--- src/rtl/softmax_driver.sv ---
// softmax_driver: packs a valid/ready stream into a softmax request,
// runs the active-low level handshake and replays the result vector.
module softmax_driver #(
  parameter int DATA_WIDTH     = 8,
  parameter int INPUT_NUM      = 10,
  parameter int TIMEOUT_CYCLES = 1024
) (
  input  logic                            clk_p,
  input  logic                            rst_n,
  input  logic [DATA_WIDTH-1:0]           in_data,
  input  logic                            in_valid,
  output logic                            in_ready,
  output logic [DATA_WIDTH*INPUT_NUM-1:0] sm_inputs,
  output logic                            sm_input_valid_n,
  input  logic [DATA_WIDTH*INPUT_NUM-1:0] sm_outputs,
  input  logic                            sm_output_valid_n,
  output logic [DATA_WIDTH-1:0]           out_data,
  output logic                            out_valid,
  input  logic                            out_ready,
  output logic                            out_last,
  output logic                            busy,
  output logic                            timeout_err,
  input  logic                            err_clr
);

  localparam int VW = DATA_WIDTH * INPUT_NUM;
  localparam int CW = $clog2(INPUT_NUM);
  localparam logic [CW-1:0] LAST = CW'(INPUT_NUM - 1);
  localparam bit TMO_EN = (TIMEOUT_CYCLES != 0);
  localparam logic [15:0] TMO_LAST = 16'(TIMEOUT_CYCLES - 1);

  typedef enum logic [1:0] {
    FILL,
    REQ,
    DRAIN,
    GAP
  } state_e;

  state_e          state_q, state_d;
  logic [CW-1:0]   fill_q, fill_d;
  logic [CW-1:0]   drain_q, drain_d;
  logic [15:0]     tmo_q, tmo_d;
  logic            gap_q, gap_d;
  logic [VW-1:0]   vec_q, vec_d;
  logic [VW-1:0]   res_q, res_d;
  logic            err_q, err_d;
  logic            err_set;
  logic            en_q;

  // State, counters, vector/result registers and the sticky error
  always_ff @(posedge clk_p or negedge rst_n) begin
    if (!rst_n) begin
      state_q <= FILL;
      fill_q  <= '0;
      drain_q <= '0;
      tmo_q   <= '0;
      gap_q   <= 1'b0;
      vec_q   <= '0;
      res_q   <= '0;
      err_q   <= 1'b0;
      en_q    <= 1'b0;
    end else begin
      state_q <= state_d;
      fill_q  <= fill_d;
      drain_q <= drain_d;
      tmo_q   <= tmo_d;
      gap_q   <= gap_d;
      vec_q   <= vec_d;
      res_q   <= res_d;
      err_q   <= err_d;
      en_q    <= 1'b1;
    end
  end

  // Next-state: fill slots, wait for ack or timeout, drain, settle gap
  always_comb begin
    state_d = state_q;
    fill_d  = fill_q;
    drain_d = drain_q;
    tmo_d   = tmo_q;
    gap_d   = gap_q;
    vec_d   = vec_q;
    res_d   = res_q;
    err_set = 1'b0;
    unique case (state_q)
      FILL: begin
        if (in_valid && en_q) begin
          vec_d[DATA_WIDTH*fill_q +: DATA_WIDTH] = in_data;
          if (fill_q == LAST) begin
            fill_d  = '0;
            tmo_d   = '0;
            state_d = REQ;
          end else begin
            fill_d = fill_q + 1'b1;
          end
        end
      end
      REQ: begin
        tmo_d = tmo_q + 16'd1;
        if (!sm_output_valid_n) begin
          res_d   = sm_outputs;
          drain_d = '0;
          state_d = DRAIN;
        end else if (TMO_EN && tmo_q == TMO_LAST) begin
          err_set = 1'b1;
          vec_d   = '0;
          gap_d   = 1'b0;
          state_d = GAP;
        end
      end
      DRAIN: begin
        if (out_ready) begin
          if (drain_q == LAST) begin
            drain_d = '0;
            state_d = FILL;
          end else begin
            drain_d = drain_q + 1'b1;
          end
        end
      end
      GAP: begin
        if (gap_q) begin
          gap_d   = 1'b0;
          state_d = FILL;
        end else begin
          gap_d = 1'b1;
        end
      end
    endcase
  end

  // A fresh timeout beats a simultaneous clear
  always_comb begin
    err_d = err_q;
    if (err_set) begin
      err_d = 1'b1;
    end else if (err_clr) begin
      err_d = 1'b0;
    end
  end

  // Outputs decoded from state; in_ready waits one edge after reset
  always_comb begin
    in_ready         = en_q && (state_q == FILL);
    sm_input_valid_n = (state_q != REQ);
    sm_inputs        = vec_q;
    out_valid        = (state_q == DRAIN);
    out_data         = '0;
    if (out_valid) begin
      out_data = res_q[DATA_WIDTH*drain_q +: DATA_WIDTH];
    end
    out_last    = out_valid && (drain_q == LAST);
    busy        = (state_q != FILL);
    timeout_err = err_q;
  end

endmodule
--- config.mk ---
export PLATFORM = ihp-sg13g2
export DESIGN_NAME = softmax_driver
export DESIGN_NICKNAME = d
export VERILOG_FILES = /design/src/rtl/softmax_driver.sv
export SDC_FILE = /design/constraint.sdc
export NUM_CORES = 1
export LEC_CHECK = 0
export BUFFER_PORTS_ARGS = -buffer_cell sg13g2_buf_4
export CORE_ASPECT_RATIO = 1.2
export CORE_UTILIZATION = 40
export DETAILED_ROUTE_END_ITERATION = 12
export GPL_TIMING_DRIVEN = 1
export PLACE_DENSITY_LB_ADDON = 0.08
export SLEW_MARGIN = 0
export SYNTH_ARGS = -nofsm -noshare
export SYNTH_HDL_FRONTEND = slang
export SYNTH_SLANG_ARGS = --single-unit
--- constraint.sdc ---
create_clock -name clk_p -period 1.25 [get_ports clk_p]
set_clock_uncertainty 0.15 [all_clocks]
set_input_delay 0.0625 -clock clk_p [delete_from_list [all_inputs] [get_ports clk_p]]
set_output_delay 0.0625 -clock clk_p [all_outputs]
set_load 0.05 [all_outputs]
==> results of run 1 <==
cell usage after synthesis (all sizes together) (11+ instances only):
cell type  count
buf           82
mux2         122
inv           43
o21ai        107
mux4          16
nand3         56
a21oi         50
a22oi         11
nand2         77
nor2          11
nand4         12
dfrbpq       189
cell families (layout without fill, tap and decap cells):
group	Yosys count	after routing
simple gates	206	206
flops	189	189
compound gates	172	172
mux	138	138
buf+inv	125	618
xor+xnor	3	3
other cells	1	1
through the flow:
step | std cells | total power, W
final | 1327 | 0.0254
after floorplan | 834 | 0.0158
after detailed placement | 1143 | 0.0184
after CTS | 1315 | 0.0252
after global placement | 1143 | 0.0184
after global routing | 1327 | 0.0264
state kept, by name, indices dropped and copies added (netlist names):
signal	cells
fill_q	4
gap_q	1
timeout_err	1
sm_inputs	80
state_q	2
drain_q	4
tmo_q	16
res_q	80
en_q	1
where the power goes:
| part | switching [W] | total [W] | internal (W) |
|---|---|---|---|
| logic | 0.00370 | 0.00803 | 0.00434 |
| clock network | 0.00192 | 0.00573 | 0.00381 |
| registers | 0.000753 | 0.0116 | 0.0108 |
worst paths after layout:
| check | endpoint | depth (start not counted) |
|---|---|---|
| hold reg to reg | sm_inputs[16] | 2 |
| min in group asynchronous | res_q[66] | 2 |
| max in group asynchronous | res_q[39] | 4 |
| hold / removal | res_q[66] | 3 |
| setup reg to reg | tmo_q[10] | 10 |
| setup / recovery | out_data[4] | 6 |
cell usage in the layout (no fill, tap or decap), drive strengths merged:
cell type	Yosys	layout
buf	82	479
dfrbpq	189	189
mux2	122	122
o21ai	107	107
dlygate4sd3	0	93
nand2	77	77
nand3	56	56
a21oi	50	50
inv	43	46
mux4	16	16
nand4	12	12
a22oi	11	11
nor2	11	11
nand2b	10	10
nor3	10	10
and2	8	8
nor4	6	6
and4	5	5
a21o	4	4
nor2b	4	4
nand3b	2	2
or4	2	2
xnor2	2	2
or3	1	1
or2	1	1
xor2	1	1
and3	1	1
tiehi	1	1
area by class of cell:
| class | count | share of cell area, % |
|---|---|---|
| Timing Repair Buffer | 523 | 30.8 |
| Clock inverter | 3 | 0.0641 |
| Clock buffer | 49 | 5.91 |
| Multi-Input combinational cell | 519 | 25.8 |
| Tie cell | 1 | 0.0285 |
| Inverter | 43 | 1.01 |
| Sequential cell | 189 | 36.4 |
critical path, cell delays in order (launching register included):
cell and delay [ns]:
dfrbpq_2 0.21, buf_16 0.10, buf_16 0.08, mux4_1 0.24
a22oi_1 0.12, nand2_2 0.10, buf_8 0.11
metal layers:
| layer | global-route usage, % | vias to the layer above | wire (um) |
|---|---|---|---|
| Metal1 | - | 4082 | - |
| Metal2 | 21.6 | 3535 | 20300 |
| Metal3 | 15.0 | 90 | 17800 |
| Metal4 | 0 | 4 | 590 |
| Metal5 | 0 | - | 32 |
timing repair:
action	4_1_cts	5_1_grt
setup buffers	29	14
setup endpoints to repair	117	197
pin swaps	44	29
hold buffers	93	0
hold endpoints to repair	197	0
gates resized for setup	120	40
==> results.py, run 1 <==
metrics = {
    "status": {
        "status": "complete, but fails checks",
        "violations": "max-fanout violations, negative setup slack",
    },
    "finish": {
        "nets": 1420,
        "drive_gt1_share_pct": 33.0,
        "antenna_cells": 0,
        "fill_cells": 1981,
        "syn_to_final_growth_pct": 52.5,
        "final_util_pct": 62.4,
        "regArea_sq_um": 9270,
        "final_area_sq_um": 25500,
        "multi_input_area_sq_um": 6560,
    },
    "sta": {
        "drv_fanout": 1,
        "fmaxAchievable_mhz": 652,
        "final.setup.tns_ns": -9.73,
        "setup_ws_ns": -0.283,
        "worst_pin_slew_ns": 0.229,
        "rsz0062_at_grt": "true",
        "setup_viol": 164,
        "fin_crit_ns": 1.53,
        "final-max-slew-violation-count": 0,
        "finalHoldViolCount": 0,
        "hold_slack_ns": 0.109,
        "fin_crit_sh_pct": 123,
        "max_slew_margin_pct": 90.9,
    },
    "job": {
        "maxCapViolations": 0,
    },
    "pwr": {
        "p_leak_nw": 1230,
        "vdd_drop_max_uv": 19500,
        "p_per_area_nw_per_um2": 995,
    },
    "placement": {
        "port_buffers": 187,
        "dp_hpwl_um": 28700,
        "place_area_sq_um": 21000,
        "pre_cts_ws_ns": -0.0854,
        "place.gp.congestion": 0.542,
    },
    "drt": {
        "drtPass1Iterations": 4,
        "drt_wl_total_um": 38800,
        "ant_nets": 0,
        "drc": 0,
        "viasPerCell": 5.81,
        "via_count": 7711,
        "drtIter0Drc": 332,
        "wl_per_cell_um": 29.2,
    },
    "clock_network": {
        "htree_levels": 5,
        "cts_buffers": 49,
        "clk_latency_ns": 0.37,
        "clkTransAtPathRegs_ns": 0.03,
        "cts_buffer_depth": 3,
        "cts_tree": "done",
        "clock_sinks": 189,
        "clk_root_buffer_cell": "buf_8",
    },
    "global_route": {
        "antenna_found_initial": 0,
        "grt_max_degree": 17,
        "grt_pass1_vias": 8479,
        "grt-ovfl-total": 0,
        "grt_first_pass_wirelength_um": 59700,
        "grt_use_total_pct": 9.02,
    },
    "yosys": {
        "seq_area_frac_synth_pct": 55.4,
        "ys_seq_elements": 189,
        "ys_warn_count": 1,
        "ys.flop_type": "dfrbpq_1",
        "syn_area_per_cell_sq_um": 20.0,
        "synth_top_area_share_pct": 55.4,
        "synth-simple-area-share_pct": 11.2,
        "syn_nets": 928,
        "synth.area.mux_share_pct": 16.9,
        "netlist_area_sq_um": 16700,
        "syn-instance-count": 834,
        "ys_top_cells_by_area": "dfrbpq_1 55%, mux2_1 13%, o21ai_1 5.8%",
        "synth_comb_area_leader": "multiplexers",
        "synthXorXnorAreaFrac_pct": 0.261,
        "synth_cell_types": 35,
        "synth-compound-area-share_pct": 9.55,
        "synth_area_leader_cell": "dfrbpq_1",
    },
    "worst_hold_path": {
        "hp-start": "sm_outputs[66]",
        "hp-class": "in -> reg",
    },
    "floorplanning": {
        "die_x_um": 222,
        "io_pins": 188,
        "rows": 58,
        "die_height_um": 259,
        "nWellTaps": 0,
        "die_area_sq_um": 57300,
        "core_area_sq_um": 40800,
        "start_util_pct": 40.9,
    },
    "setup_path": {
        "crit_start": "drain_q[0]",
        "worstPathRequired_ns": 1.04,
        "critPathCaptureType": "output port",
        "r2r-start": "state_q[1]",
        "critPathKind": "reg -> out",
        "crit_arrival_ns": 1.32,
        "cp-start-kind": "flop",
        "crit_fanout": 8,
        "r2r_setup_slack_ns": -0.10,
    },
}
(Power assumes the default switching activity.)
==> run 2: changes to the inputs <==
--- a/config.mk
+++ b/config.mk
@@ -7,11 +7,10 @@
 export LEC_CHECK = 0
 export BUFFER_PORTS_ARGS = -buffer_cell sg13g2_buf_4
 export CORE_ASPECT_RATIO = 1.2
-export CORE_UTILIZATION = 40
+export CORE_UTILIZATION = 32
 export DETAILED_ROUTE_END_ITERATION = 12
 export GPL_TIMING_DRIVEN = 1
 export PLACE_DENSITY_LB_ADDON = 0.08
-export SLEW_MARGIN = 0
 export SYNTH_ARGS = -nofsm -noshare
 export SYNTH_HDL_FRONTEND = slang
 export SYNTH_SLANG_ARGS = --single-unit
==> results.py, run 2 (synthesis results as in run 1) <==
metrics = {
    "status": {
        "status": "complete, but fails checks",
        "violations": "max-fanout violations, negative setup slack",
    },
    "sta": {
        "max_slew_margin_pct": 90.4,
        "setup_ws_ns": -0.303,
        "rsz0062_at_grt": "true",
        "hold_slack_ns": 0.108,
        "finalHoldViolCount": 0,
        "fin_crit_ns": 1.55,
        "worst_pin_slew_ns": 0.240,
        "fmaxAchievable_mhz": 644,
        "drv_fanout": 1,
        "final-max-slew-violation-count": 0,
        "setup_viol": 102,
        "fin_crit_sh_pct": 124,
    },
    "setup_path": {
        "timing.critical_path.buf_inv": 3,
        "crit_start": "drain_q[0]",
        "critPathCaptureType": "output port",
        "r2r-start": "state_q[0]",
        "path_delay_family": "buffers and inverters",
        "slowest_stage": "mux4_1",
        "crit_arrival_ns": 1.34,
        "crit_top_cell": "buf_8",
        "crit_chain": "buf_8 > buf_2 > mux4_1 > a22oi_1 > nand2_2 > buf_8",
        "crit_fanout": 5,
        "critPathKind": "reg -> out",
        "slowest_delay_ns": 0.27,
        "cp-start-kind": "flop",
        "worstPathRequired_ns": 1.04,
    },
    "finish": {
        "drive_gt1_share_pct": 31.5,
        "syn_to_final_growth_pct": 50.8,
        "nets": 1424,
        "final_util_pct": 49.3,
        "final_common_cell": "buf_4",
        "layout_common_cells": "193 x buf_4, 180 x dfrbpq_1, 122 x mux2_1, 117 x buf_1, 107 x o21ai_1",
        "final_area_sq_um": 25200,
        "antenna_cells": 0,
    },
    "pwr": {
        "vdd_drop_max_uv": 13700,
        "p_leak_nw": 1870,
        "p_per_area_nw_per_um2": 986,
    },
    "drt": {
        "metal2_length_um": 20900,
        "wl_metal4_um": 572,
        "viasPerCell": 5.77,
        "drtPass1Iterations": 4,
        "drtIter0Drc": 333,
        "ant_nets": 0,
        "via_count": 7683,
        "dr.max_layer_used": "Metal4",
        "drc": 0,
        "drt_wl_total_um": 40200,
        "metal3_wirelength_um": 18800,
        "wl_per_cell_um": 30.2,
    },
    "placement": {
        "port_buffers": 187,
        "place.gp.congestion": 0.536,
        "dp_hpwl_um": 30700,
        "pre_cts_ws_ns": -0.101,
        "place_area_sq_um": 21300,
    },
    "floorplanning": {
        "start_util_pct": 32.7,
        "nWellTaps": 0,
        "die_height_um": 285,
        "rows": 65,
        "die_x_um": 244,
        "core_area_sq_um": 51100,
        "io_pins": 188,
        "die_area_sq_um": 69500,
    },
    "global_route": {
        "grt_max_degree": 17,
        "antenna_found_initial": 0,
        "grt_pass1_vias": 8374,
        "grt-ovfl-total": 0,
        "grt_first_pass_wirelength_um": 60300,
        "grt_use_total_pct": 7.61,
    },
    "worst_hold_path": {
        "hp-start": "sm_outputs[56]",
        "hp-class": "in -> reg",
    },
    "clock_network": {
        "cts_buffer_depth": 3,
        "clkTransAtPathRegs_ns": 0.03,
        "clock_sinks": 189,
        "clk_latency_ns": 0.38,
        "cts_tree": "done",
        "cts_buffers": 49,
        "htree_levels": 5,
        "clk_root_buffer_cell": "buf_8",
    },
    "job": {
        "maxCapViolations": 0,
    },
}
run 2: changes by cell type in the layout (fill, tap and decap cells not counted), moves of 3 or more:
cell | previous run | this run
a21oi_1 | 36 | 47
a21oi_2 | 14 | 3
buf_1 | 113 | 117
buf_16 | 34 | 28
buf_2 | 44 | 48
buf_4 | 189 | 193
dfrbpq_1 | 183 | 180
dfrbpq_2 | 6 | 9
nand2_1 | 50 | 65
nand2_2 | 27 | 12
run 2: through the flow:
step                      std cells  setup TNS, ns  total power (W)
after floorplan                 834         -0.997           0.0158
after global placement         1154          -4.51           0.0186
after detailed placement       1154          -6.13           0.0186
after CTS                      1308         -13.24           0.0247
after global routing           1331         -15.87           0.0260
final                          1331          -7.61           0.0248
run 2: power by group:
group | internal (W) | switching, W
combinational | 0.00393 | 0.00356
clock | 0.00381 | 0.00193
sequential | 0.0109 | 0.000756
total | 0.0186 | 0.00625
run 2: layout make-up:
cell class,instances,area (sq um)
repair buffers,527,7660
flip-flops and latches,189,9280
multi-input cells,519,6480
tie cells,1,7.26
fillers,2831,25900
inverters,43,247
clock buffers,49,1500
clock inverters,3,16.3
run 2: repair_timing:
item / 4_1_cts / 5_1_grt
setup endpoints to repair: 175 / 183
gates resized for setup: 26 / 69
endpoints found under the hold margin: 204 / 0
hold buffers: 93 / 0
pin swaps: 29 / 31
setup buffers: 10 / 25
run 2: worst register-to-register path, stage delays in order (launching register included):
cell and delay [ns]:
dfrbpq_2 0.18, buf_1 0.08, nor2_2 0.11, buf_2 0.12
inv_4 0.04, nor3_2 0.09, buf_2 0.10, buf_8 0.08
buf_4 0.11, a21oi_1 0.07, mux2_1 0.12
run 2: worst paths after layout:
path                                  to  slack, ns  cells after the start
setup / recovery             out_data[4]      -0.30                      6
hold / removal                 res_q[56]       0.11                      3
setup reg to reg               tmo_q[10]      -0.11                     10
hold reg to reg             sm_inputs[2]       0.14                      2
max in group asynchronous  sm_inputs[38]       0.35                      4
min in group asynchronous       res_q[2]       0.16                      2
run 2: per-layer routing:
metal   GRT usage, %  vias up
Metal5             0        -
Metal4             0        0
Metal3          12.9       88
Metal2          17.9     3506
Metal1             -     4089
==> run 3: changes to the inputs <==
--- a/config.mk
+++ b/config.mk
@@ -7,7 +7,7 @@
 export LEC_CHECK = 0
 export BUFFER_PORTS_ARGS = -buffer_cell sg13g2_buf_4
 export CORE_ASPECT_RATIO = 1.2
-export CORE_UTILIZATION = 32
+export CORE_UTILIZATION = 45
 export DETAILED_ROUTE_END_ITERATION = 12
 export GPL_TIMING_DRIVEN = 1
 export PLACE_DENSITY_LB_ADDON = 0.08
==> results.py, run 3 (synthesis results as in run 1) <==
metrics = {
    "status": {
        "status": "complete, but fails checks",
        "violations": "max-fanout violations, negative setup slack",
    },
    "global_route": {
        "antenna_found_initial": 0,
        "grt_use_total_pct": 9.69,
        "grt_max_degree": 17,
        "grt_first_pass_wirelength_um": 58400,
        "grt_pass1_vias": 8353,
        "grt-ovfl-total": 0,
    },
    "sta": {
        "drv_fanout": 1,
        "rsz0062_at_grt": "true",
        "setup_ws_ns": -0.253,
        "fin_crit_sh_pct": 120,
        "fmaxAchievable_mhz": 665,
        "final.setup.tns_ns": -18.30,
        "final-max-slew-violation-count": 0,
        "setup_viol": 171,
        "max_slew_margin_pct": 90.1,
        "finalHoldViolCount": 0,
        "fin_crit_ns": 1.50,
        "worst_pin_slew_ns": 0.248,
    },
    "floorplanning": {
        "rows": 55,
        "core_area_sq_um": 36400,
        "io_pins": 188,
        "die_area_sq_um": 51900,
        "die_x_um": 211,
        "die_height_um": 246,
        "nWellTaps": 0,
        "start_util_pct": 45.9,
    },
    "worst_hold_path": {
        "hp-class": "in -> reg",
        "hp-start": "sm_outputs[34]",
        "whs_path_depth": 3,
        "min_to": "res_q[34]",
    },
    "setup_path": {
        "critPathKind": "reg -> out",
        "crit_arrival_ns": 1.29,
        "reg2reg_to": "sm_inputs[70]",
        "critPathCaptureType": "output port",
        "crit_fanout": 8,
        "cp-start-kind": "flop",
        "r2r_setup_slack_ns": -0.21,
        "worstRegToRegCells": 9,
        "r2r-start": "state_q[0]",
        "worstPathRequired_ns": 1.04,
    },
    "finish": {
        "drive_gt1_share_pct": 33.1,
        "nets": 1414,
        "layout_common_cells": "192 x buf_4, 177 x dfrbpq_1, 122 x mux2_1, 107 x o21ai_1, 100 x buf_8",
        "antenna_cells": 0,
        "syn_to_final_growth_pct": 51.4,
        "final_common_cell": "buf_4",
        "final_util_pct": 69.4,
    },
    "pwr": {
        "switching_share_pct": 25.0,
        "p_switching_w": 0.00625,
        "p_leak_nw": 983,
        "internal_power_w": 0.0188,
        "p_per_area_nw_per_um2": 991,
        "power_frac_comb_pct": 31.0,
        "seq_power_share_pct": 46.4,
        "clkPwrFrac_pct": 22.6,
        "vdd_drop_max_uv": 21900,
    },
    "drt": {
        "drc": 0,
        "via_count": 7763,
        "drt_wl_total_um": 38000,
        "drtPass1Iterations": 4,
        "wl_per_cell_um": 28.8,
        "viasPerCell": 5.88,
        "ant_nets": 0,
        "drtIter0Drc": 424,
    },
    "clock_network": {
        "cts_buffers": 49,
        "clk_root_buffer_cell": "buf_8",
        "clkTransAtPathRegs_ns": 0.03,
        "htree_levels": 5,
        "cts_tree": "done",
        "cts_buffer_depth": 3,
        "clock_sinks": 189,
        "clk_latency_ns": 0.37,
    },
    "placement": {
        "place.gp.congestion": 0.552,
        "port_buffers": 187,
        "pre_cts_ws_ns": -0.104,
        "dp_hpwl_um": 28200,
    },
    "job": {
        "maxCapViolations": 0,
    },
}
[run 3: cell count changes in the layout (fill, tap and decap cells not counted), moves of 3 or more]
cell      before  now
nand2_2       12   18
dfrbpq_1     180  177
dfrbpq_2       9   12
buf_2         48   55
buf_1        117   95
buf_16        28   31
buf_8         97  100
nand2_1       65   59
[run 3: cell type report]
cell class	count	area, sq um
repair buffers	517	7750
multi-input cells	519	6480
tie cells	1	7.26
inverters	43	247
fillers	1556	11100
clock buffers	49	1500
clock inverters	3	16.3
flip-flops and latches	189	9280
[run 3: worst max path at each step]
| stage | startpoint | end | slack [ns] | cells after the start |
|---|---|---|---|---|
| CTS | state_q[0] | out_data[4] | -0.31 | 8 |
| global route | state_q[0] | out_data[2] | -0.34 | 8 |
| floorplan | state_q[0] | res_q[79] | -0.02 | 8 |
| detailed placement | tmo_q[12] | sm_inputs[15] | -0.10 | 7 |
| finish | drain_q[0] | out_data[1] | -0.25 | 5 |
| global placement | state_q[0] | tmo_q[10] | -0.10 | 6 |
[run 3: power by group through the flow]
stage	Combinational [W]	Clock, W	Sequential [W]
after global placement	0.00672	0	0.0117
after floorplan	0.00351	0	0.0123
after detailed placement	0.00677	0	0.0117
final	0.00776	0.00567	0.0116
after CTS	0.00755	0.00574	0.0116
after global routing	0.00827	0.00600	0.0118
[run 3: routing by layer]
| metal | wire length, um | global-route usage (%) |
|---|---|---|
| Metal2 | 20000 | 23.9 |
| Metal3 | 17100 | 15.5 |
| Metal4 | 838 | 0.195 |
| Metal5 | 0 | 0 |
[run 3: repair_timing]
action,4_1_cts,5_1_grt
setup buffers,24,15
hold buffers,93,0
setup endpoints to repair,172,174
hold endpoints to repair,192,0
pin swaps,33,46
resized for setup,87,56
[run 3: worst max-delay path, stage by stage (launching register included)]
cell	delay (ns)
dfrbpq_2	0.20
buf_8	0.11
mux4_1	0.30
a22oi_1	0.13
nand2_2	0.08
buf_8	0.10
[run 3: per-stage QoR]
step / std cells / total power (W) / hold WS (ns) / area [sq um]
floorplan: 834 / 0.0158 / 0.00951 / 16800
global placement: 1139 / 0.0184 / 0.107 / 21000
detailed placement: 1139 / 0.0184 / 0.107 / 21000
CTS: 1307 / 0.0249 / 0.0814 / 24800
global route: 1321 / 0.0261 / 0.0819 / 25300
finish: 1321 / 0.0251 / 0.111 / 25300
